<file path="src/rtl/alarm_scheduler.sv">
// Alarm controller: stores a user-set alarm time, compares it against the
// running clock time and sequences IDLE / ARMED / RINGING / SNOOZE.
//
// Handshake note: every control input is a single-cycle pulse that is acted
// on in the cycle it is high. There is no back-pressure (no ready), and all
// outputs are registered, so responses appear on the following cycle.
module alarm_scheduler #(
    parameter int TICK_DIV    = 50_000_000,
    parameter int SNOOZE_MINS = 5,
    parameter int RING_SECS   = 60
) (
    input  logic       clk,
    input  logic       reset,
    input  logic [4:0] hours,
    input  logic [5:0] mins,
    input  logic [5:0] secs,
    input  logic       arm_toggle,
    input  logic       sel,
    input  logic       plus,
    input  logic       snooze,
    input  logic       stop,
    output logic [4:0] alarm_hours,
    output logic [5:0] alarm_mins,
    output logic [1:0] edit_field,
    output logic       armed,
    output logic       ringing,
    output logic       snoozing,
    output logic [1:0] state_dbg
);

    localparam int TW = (TICK_DIV > 1) ? $clog2(TICK_DIV) : 1;

    typedef enum logic [1:0] {
        S_IDLE    = 2'd0,
        S_ARMED   = 2'd1,
        S_RINGING = 2'd2,
        S_SNOOZE  = 2'd3
    } state_t;

    state_t          state;
    state_t          state_next;

    logic [4:0]      target_h;
    logic [5:0]      target_m;
    logic [4:0]      target_h_next;
    logic [5:0]      target_m_next;

    logic [TW-1:0]   tick_cnt;
    logic [TW-1:0]   tick_cnt_next;
    logic [7:0]      sec_cnt;
    logic [7:0]      sec_cnt_next;

    logic [4:0]      alarm_h_ed;
    logic [5:0]      alarm_m_ed;
    logic [1:0]      field_ed;
    logic [1:0]      field_next;

    logic [6:0]      snz_sum;
    logic [4:0]      snz_h;
    logic [5:0]      snz_m;

    logic            cmp_now;
    logic            cmp_q;
    logic            cmp_d;
    logic            match;
    logic            ring_done;
    logic            ring_entry;

    // Compare the live time against the target; only the rising edge of
    // the registered compare counts, so a held hh:mm:00 fires once.
    assign cmp_now   = (hours == target_h) && (mins == target_m) && (secs == 6'd0);
    assign match     = cmp_q & ~cmp_d;
    assign ring_done = (sec_cnt == 8'(RING_SECS));

    // Alarm editing: sel cycles the field, plus bumps it with per-field wrap.
    always_comb begin
        alarm_h_ed = alarm_hours;
        alarm_m_ed = alarm_mins;
        field_ed   = edit_field;
        if ((state == S_IDLE) || (state == S_ARMED)) begin
            if (plus) begin
                case (edit_field)
                    2'b01:   alarm_m_ed = (alarm_mins == 6'd59) ? 6'd0 : alarm_mins + 6'd1;
                    2'b10:   alarm_h_ed = (alarm_hours == 5'd23) ? 5'd0 : alarm_hours + 5'd1;
                    default: ;
                endcase
            end
            if (sel) begin
                field_ed = (edit_field == 2'b10) ? 2'b00 : edit_field + 2'd1;
            end
        end
    end

    // Snoozed target: add minutes, carry into hours, hours wrap past 23.
    always_comb begin
        snz_sum = {1'b0, target_m} + 7'(SNOOZE_MINS);
        snz_h   = target_h;
        snz_m   = snz_sum[5:0];
        if (snz_sum >= 7'd60) begin
            snz_m = 6'(snz_sum - 7'd60);
            snz_h = (target_h == 5'd23) ? 5'd0 : target_h + 5'd1;
        end
    end

    // Next-state logic; arm_toggle beats stop beats snooze beats timeout.
    always_comb begin
        state_next = state;
        case (state)
            S_IDLE: begin
                if (arm_toggle) state_next = S_ARMED;
            end
            S_ARMED: begin
                if (arm_toggle)  state_next = S_IDLE;
                else if (match)  state_next = S_RINGING;
            end
            S_RINGING: begin
                if (arm_toggle)     state_next = S_IDLE;
                else if (stop)      state_next = S_ARMED;
                else if (snooze)    state_next = S_SNOOZE;
                else if (ring_done) state_next = S_ARMED;
            end
            S_SNOOZE: begin
                if (arm_toggle)  state_next = S_IDLE;
                else if (match)  state_next = S_RINGING;
            end
            default: state_next = S_IDLE;
        endcase
    end

    assign ring_entry = (state_next == S_RINGING) && (state != S_RINGING);

    // Datapath next values: target, edit field and the ring timer.
    always_comb begin
        target_h_next = target_h;
        target_m_next = target_m;
        field_next    = field_ed;
        tick_cnt_next = tick_cnt;
        sec_cnt_next  = sec_cnt;

        if ((state == S_RINGING) && (state_next == S_SNOOZE)) begin
            target_h_next = snz_h;
            target_m_next = snz_m;
        end else if ((state == S_ARMED) || (state_next == S_ARMED)) begin
            // While armed the target tracks the (possibly just edited)
            // alarm time; arming and leaving RINGING reload it.
            target_h_next = alarm_h_ed;
            target_m_next = alarm_m_ed;
        end

        if (ring_entry) begin
            field_next    = 2'b00;
            tick_cnt_next = '0;
            sec_cnt_next  = 8'd0;
        end else if (state == S_RINGING) begin
            if (tick_cnt == TW'(TICK_DIV - 1)) begin
                tick_cnt_next = '0;
                sec_cnt_next  = sec_cnt + 8'd1;
            end else begin
                tick_cnt_next = tick_cnt + TW'(1);
            end
        end
    end

    // State register.
    always_ff @(posedge clk) begin
        if (reset) state <= S_IDLE;
        else       state <= state_next;
    end

    // Datapath registers.
    always_ff @(posedge clk) begin
        if (reset) begin
            alarm_hours <= 5'd0;
            alarm_mins  <= 6'd0;
            edit_field  <= 2'b00;
            target_h    <= 5'd0;
            target_m    <= 6'd0;
            tick_cnt    <= '0;
            sec_cnt     <= 8'd0;
            cmp_q       <= 1'b0;
            cmp_d       <= 1'b0;
        end else begin
            alarm_hours <= alarm_h_ed;
            alarm_mins  <= alarm_m_ed;
            edit_field  <= field_next;
            target_h    <= target_h_next;
            target_m    <= target_m_next;
            tick_cnt    <= tick_cnt_next;
            sec_cnt     <= sec_cnt_next;
            cmp_q       <= cmp_now;
            cmp_d       <= cmp_q;
        end
    end

    assign armed     = (state != S_IDLE);
    assign ringing   = (state == S_RINGING);
    assign snoozing  = (state == S_SNOOZE);
    assign state_dbg = state;

endmodule

</file>
<file path="config.mk">
export PLATFORM = asap7
export DESIGN_NAME = alarm_scheduler
export DESIGN_NICKNAME = d
export VERILOG_FILES = /design/src/rtl/alarm_scheduler.sv
export SDC_FILE = /design/constraint.sdc
export NUM_CORES = 1
export LEC_CHECK = 0
export ABC_CLOCK_PERIOD_IN_PS = 490
export BUFFER_PORTS_ARGS = -buffer_cell BUFx2_ASAP7_75t_R
export CAP_MARGIN = 20
export CELL_PAD_IN_SITES_DETAIL_PLACEMENT = 2
export CELL_PAD_IN_SITES_GLOBAL_PLACEMENT = 2
export CORE_MARGIN = 2.5
export CORE_UTILIZATION = 42
export CORNER = BC
export DETAILED_ROUTE_END_ITERATION = 10
export HOLD_SLACK_MARGIN = 15.0
export PLACE_DENSITY_LB_ADDON = 0.1
export SYNTH_ARGS = -nofsm -noshare
export SYNTH_HDL_FRONTEND = slang
export SYNTH_SLANG_ARGS = --single-unit
export TNS_END_PERCENT = 20
</file>
<file path="constraint.sdc">
# times in ps, capacitances in fF
create_clock -name clk -period 490 [get_ports clk]
set_input_delay 24.5 -clock clk [delete_from_list [all_inputs] [get_ports clk]]
set_output_delay 24.5 -clock clk [all_outputs]
set_load 0.5 [all_outputs]
</file>
==> run summary, run 1 <==
Outcome: complete, no violations
Initial Utilization: 43.4%
Clock slew at reported path FFs: 16 ps
Worst Setup Path Type: register to register
Post-Syn Area per Cell: 0.128 um2
Clock power frac: 42.2%
Worst-path fanout max: 16
Die height: 16.1 um
Reg power frac: 49.0%
Synth-to-Final Area Change: 11.5%
Global-route wire length before repair: 1840 um
Non-Filler Instances: 525
Fillcell total: 795
Worst-Skew Late Latency: 46 ps
Int Power: 0.000309 W
Hold Vio Cnt, Final: 0
Gpl congestion: 0.566
RSZ-0062 raised after global routing: false
Number of gates resized after CTS: 0
R2r endpoint: tick_cnt[25]
Number of diodes: 0
Routed Antenna Nets: 0
Final setup fails: 0
Worst Hold Class: input pin to register
WL final: 1140 um
Port Buffers: 41
# Post-CTS Setup Buffers: 0
Max cap viols: 0
Place WS: 204 ps
Most used flip-flop cell after synthesis: DFFHQNx1
Flop-to-flop setup slack: 207 ps
M2 usage: 11.7%
GR Util All Layers: 5.34%
Synth Register Bits: 62
Total CTS buffers: 9
Hpwl dp: 871 um
CTS tree: done
Netlist cell types: 38
Mapped Cells: 403
Psw: 0.0000936 W
Yosys top cell area share: 35.0%
Peak supply drop: 2510 uV
Synth warn: 1
Clock Path Buffers: 2
Post-synth top cells: DFFHQNx1 (62), INVx1 (37), AND3x1 (31), NAND2x1 (27)
R2R Path Start: state_dbg[1]
Dpl cells: 505
TNS Setup: 0 ps
Mapped cell area: 51.7 um2
Pwr Density: 6980 nW/um2
Comb pwr share: 8.8%
Drc violations: 0
Vias per cell: 6.98
Sw Ratio: 23.3%
CP cell instances: OR5x1, OR5x1, OR4x1, XOR2x2, AND2x4
Die area: 259 um2
Synth area leader: DFFHQNx1
Syn Nets: 427
Count leader, synth: DFFHQNx1
Largest net degree at the start of global routing: 28
Min Tclk post-route: 283 ps
Critical Path RT: 529 ps
DR WL/cell: 2.17 um
CTS Root Cell: BUFx4
Worst Max-Slew Pin Slew: 144 ps
Core ar.: 119 um2
Hold EP: cmp_d
M3 Usage GRT: 10.9%
Final Max Slew Viols: 0
Slew HR: 54.9%
FF+latch area: 18.1 um2
I/O Pins: 42
Initial DRC count: 102
Hold_sp: reset
Ratio of cells with drive above 1 in the final layout: 35.7%
1st-pass router iterations: 4
Fin nets: 464
R2r worst-path depth: 5
Die X: 16.1 um
Total number of vias: 3664
Arrival @ worst endpoint: 321 ps
F_max: 3.54 GHz
Multi-input logic area: 30.2 um2
WHS Path Cells: 3
Sequential-to-total area share from yosys stat: 35.0%
CP endpoint kind: register
Slowest-stage cell, CP: DFFHQNx1
M4 Usage GRT: 1.26%
Final worst slack: 207 ps
Row count: 40
Most frequent CP cell: OR5x1
Critical Path Source Type: register
GRT Residual Overflow: 0
Largest cells by area after synthesis: DFFHQNx1 (35%), AND3x1 (5.2%), XNOR2x2 (5.0%), NAND2x1 (4.6%), OR4x1 (4.3%)
Clk_skew: 2.82 ps
Final period util: 57.7%
P_leak: 36.4 nW
Vias in the first global route: 3744
Max H-tree Level: 3
Clock sinks: 62
Hold_buf cts: 4
Global route hottest layer: M2
Asr flop ratio synth: 0%
Hold slack: 17.9 ps
Largest stage delay on the critical path: 77 ps
## worst max-delay path by stage
stage	from	endpoint	slack, ps	cells past startpoint
3_3_place_gp	state_dbg[1]	tick_cnt[25]	207	5
2_1_floorplan	tick_cnt[0]	tick_cnt[25]	251	7
4_1_cts	state_dbg[1]	tick_cnt[25]	206	5
5_1_grt	state_dbg[1]	tick_cnt[25]	198	5
3_5_place_dp	state_dbg[1]	tick_cnt[25]	204	5
6_report	state_dbg[1]	tick_cnt[25]	207	5
## power groups by stage
stage | logic [W] | clock network, W | registers [W]
after CTS | 0.0000357 | 0.000172 | 0.000197
final | 0.0000354 | 0.000170 | 0.000197
after floorplan | 0.0000295 | 0 | 0.000201
after global routing | 0.0000372 | 0.000178 | 0.000197
after global placement | 0.0000346 | 0 | 0.000204
after detailed placement | 0.0000350 | 0 | 0.000204
## worst max-delay path, delay by kind of cell, from the launching register on
kind                      cells  cell delay (ps)
DFF                           1               77
and+or+nand+nor               4              168
xor gates and xnor gates      1               26
## kinds of logic after synthesis
kind of cell / share of synthesized area (%)
AND/OR/NAND/NOR: 31.7
buffers and inverters: 6.66
XOR/XNOR: 8.07
flip-flops: 35.0
AO/OA/AOI/OAI: 18.6
## metrics by stage
stage / util [%] / cell area (um2) / total power [W]
CTS: 48.4 / 57.6 / 0.000405
floorplan: - / 51.7 / 0.000231
finish: 48.4 / 57.6 / 0.000402
detailed placement: 46.5 / 55.3 / 0.000239
global route: 48.4 / 57.6 / 0.000413
global placement: 46.5 / 55.3 / 0.000239
## sequential cells by signal (all words and copies together), names as in the netlist
register     cells
edit_field       2
target_m         6
sec_cnt          8
alarm_mins       6
target_h         5
cmp_d            1
alarm_hours      5
state_dbg        2
cmp_q            1
tick_cnt        26
## cell usage in the layout, fill, tap and decap left out, drive strengths merged
master / count
XOR2: 10
XNOR2: 16
DFFHQN: 62
NOR3: 2
AND3: 31
OAI22: 2
OR3: 24
OR5: 10
AOI211: 4
OA211: 11
OR2: 12
INV: 40
OA21: 16
OR4: 22
AO33: 1
AND4: 4
AO21: 15
NOR2: 16
AO211: 1
AOI21: 7
NAND2: 27
AOI22: 1
OAI21: 13
AND2: 25
AO22: 1
AO221: 4
AO32: 7
AND5: 1
BUF: 60
## routing by layer
metal	wire, um	part of all wire, %
M7	0	0
M6	0	0
M5	42	3.7
M4	41	3.6
M3	573	50
M2	484	42
## area by class of cell
class | instances | share of cell area (%)
Clock buffer | 15 | 3.34
Clock inverter | 1 | 0.126
Inverter | 39 | 3.09
Multi-Input combinational cell | 283 | 52.3
Sequential cell | 62 | 31.4
Tap cell | 80 | 4.05
Timing Repair Buffer | 45 | 5.69
(Power assumes the default switching activity.)
==> inputs of run 2 (changes only) <==
ABC_CLOCK_PERIOD_IN_PS = 268   (was 490)
CORE_UTILIZATION = 39   (was 42)
clock period = 268 ps   (was 490 ps; I/O delays follow)
==> run 2 against run 1 <==
Net effect: hold slack improved by 0.45 ps; sequential share of layout area decreased by 0.72 points; global-route usage increased by 0.18 points; wire length increased by 4.9%; count of clock-buffer cells in the layout decreased by 2; largest cell class unchanged.
==> run summary, run 2 (same netlist as run 1, synthesis figures left out) <==
Final period util: 93.4%
Total CTS buffers: 9
F_max: 3.99 GHz
Critical Path RT: 308 ps
# Post-CTS Setup Buffers: 0
Gpl congestion: 0.552
Port Buffers: 41
Outcome: complete, no violations
Core ar.: 127 um2
Total number of vias: 3722
Max H-tree Level: 3
GR Util All Layers: 5.52%
Initial Utilization: 40.8%
GRT Residual Overflow: 0
CTS Root Cell: BUFx4
Worst setup startpoint: tick_cnt[0]
RSZ-0062 raised after global routing: false
Clk_skew: 3.62 ps
Max reg flops: 26
Int Power: 0.000560 W
Synth-to-Final Area Change: 14.1%
Hold Vio Cnt, Final: 0
Worst Hold Class: input pin to register
Clock Path Buffers: 2
Worst Max-Slew Pin Slew: 88.5 ps
Worst Setup Path Type: register to register
R2R Path Start: tick_cnt[0]
P_leak: 37.9 nW
Cell area after layout: 59.0 um2
Die area: 273 um2
Clock power frac: 42.3%
Vias in the first global route: 3868
Vias per cell: 6.85
Clock slew at reported path FFs: 17 ps
Comb pwr share: 9.7%
Pwr Density: 12600 nW/um2
WL final: 1200 um
CP endpoint kind: register
Sw Ratio: 24.7%
Arrival @ worst endpoint: 290 ps
Largest net degree at the start of global routing: 17
Peak supply drop: 3190 uV
CP cell instances: OR2x2, OR5x1, OR5x1, OR4x1, XOR2x2, AND2x4
DR WL/cell: 2.20 um
Initial DRC count: 89
Final setup fails: 0
Worst-Skew Late Latency: 48 ps
Reg power frac: 48.0%
Most frequent CP cell: OR5x1
Die X: 16.5 um
Crit path buf inv count: 0
Slowest-stage cell, CP: OR5x1
Drc violations: 0
Number of gates resized after CTS: 0
Psw: 0.000184 W
Worst-path fanout max: 10
Hold_buf cts: 12
Most flop-heavy register: tick_cnt
1st-pass router iterations: 4
Slew HR: 72.4%
Most common cell after layout, fill and taps aside: DFFHQNx1
CTS tree: done
Ratio of cells with drive above 1 in the final layout: 38.0%
Non-Filler Instances: 543
Place WS: 13.8 ps
Dpl cells: 515
Number of diodes: 0
Final worst slack: 17.6 ps
Fin nets: 480
Post-DP Area: 56.1 um2
Routed Antenna Nets: 0
Hold_sp: arm_toggle
Most frequent cells in the layout: DFFHQNx1 (62), BUFx2 (55), INVx1 (37)
Largest regs: tick_cnt: 26 flops, sec_cnt: 8 flops
I/O Pins: 42
Clock sinks: 62
Min Tclk post-route: 250 ps
Max cap viols: 0
Critical Path Source Type: register
Global-route wire length before repair: 1920 um
Row count: 41
Hpwl dp: 923 um
Die height: 16.5 um
TNS Setup: 0 ps
Largest stage delay on the critical path: 60 ps
Critical path's top delay family: simple AND/OR/NAND/NOR gates
Final Max Slew Viols: 0
[run 2: changes by cell type in the layout (fill, tap and decap cells not counted)]
cell	previous run	this run
INVx5	1	3
BUFx2	46	55
BUFx4f	2	0
BUFx24	0	1
BUFx3	0	8
BUFx12	3	1
[run 2: cell type report]
class / instances / area, um2
Clock buffer: 13 / 1.74
Clock inverter: 3 / 0.277
Sequential cell: 62 / 18.1
Inverter: 39 / 1.78
Fill cell: 857 / 67.7
Timing Repair Buffer: 61 / 4.56
Multi-Input combinational cell: 283 / 30.2
Tap cell: 82 / 2.39
[run 2: per-layer routing]
metal | vias up | GRT usage, % | wire [um]
M6 | 0 | 0 | 0
M1 | 1530 | - | -
M5 | 0 | 1.90 | 38
M3 | 121 | 11.7 | 600
M7 | - | 0 | 0
M2 | 2032 | 11.6 | 498
M4 | 39 | 1.52 | 59
[run 2: worst register-to-register path: cells and delay by family (launching register included)]
family	cells	stage delay, ps
simple gates	5	173
flops	1	44
xor+xnor	1	26
[run 2: worst paths after layout]
kind | slack [ps] | depth (start not counted) | end
setup / recovery | 18 | 6 | tick_cnt[25]
hold reg to reg | 41 | 1 | cmp_d
hold / removal | 18 | 4 | state_dbg[1]
setup reg to reg | 18 | 6 | tick_cnt[25]
[run 2: power by group through the flow]
stage	Sequential (W)	Combinational, W	Clock [W]
after floorplan	0.000368	0.0000539	0
after global placement	0.000370	0.0000692	0
after detailed placement	0.000370	0.0000695	0
after CTS	0.000357	0.0000729	0.000318
after global routing	0.000357	0.0000760	0.000329
final	0.000357	0.0000720	0.000315
[run 2: per-stage QoR]
step	utilization (%)	hold slack, ps	power [W]
after floorplan	-	24.7	0.000422
after global placement	44.3	41.5	0.000439
after detailed placement	44.3	41.4	0.000439
after CTS	46.5	16.8	0.000748
after global routing	46.5	16.3	0.000762
final	46.5	18.4	0.000744
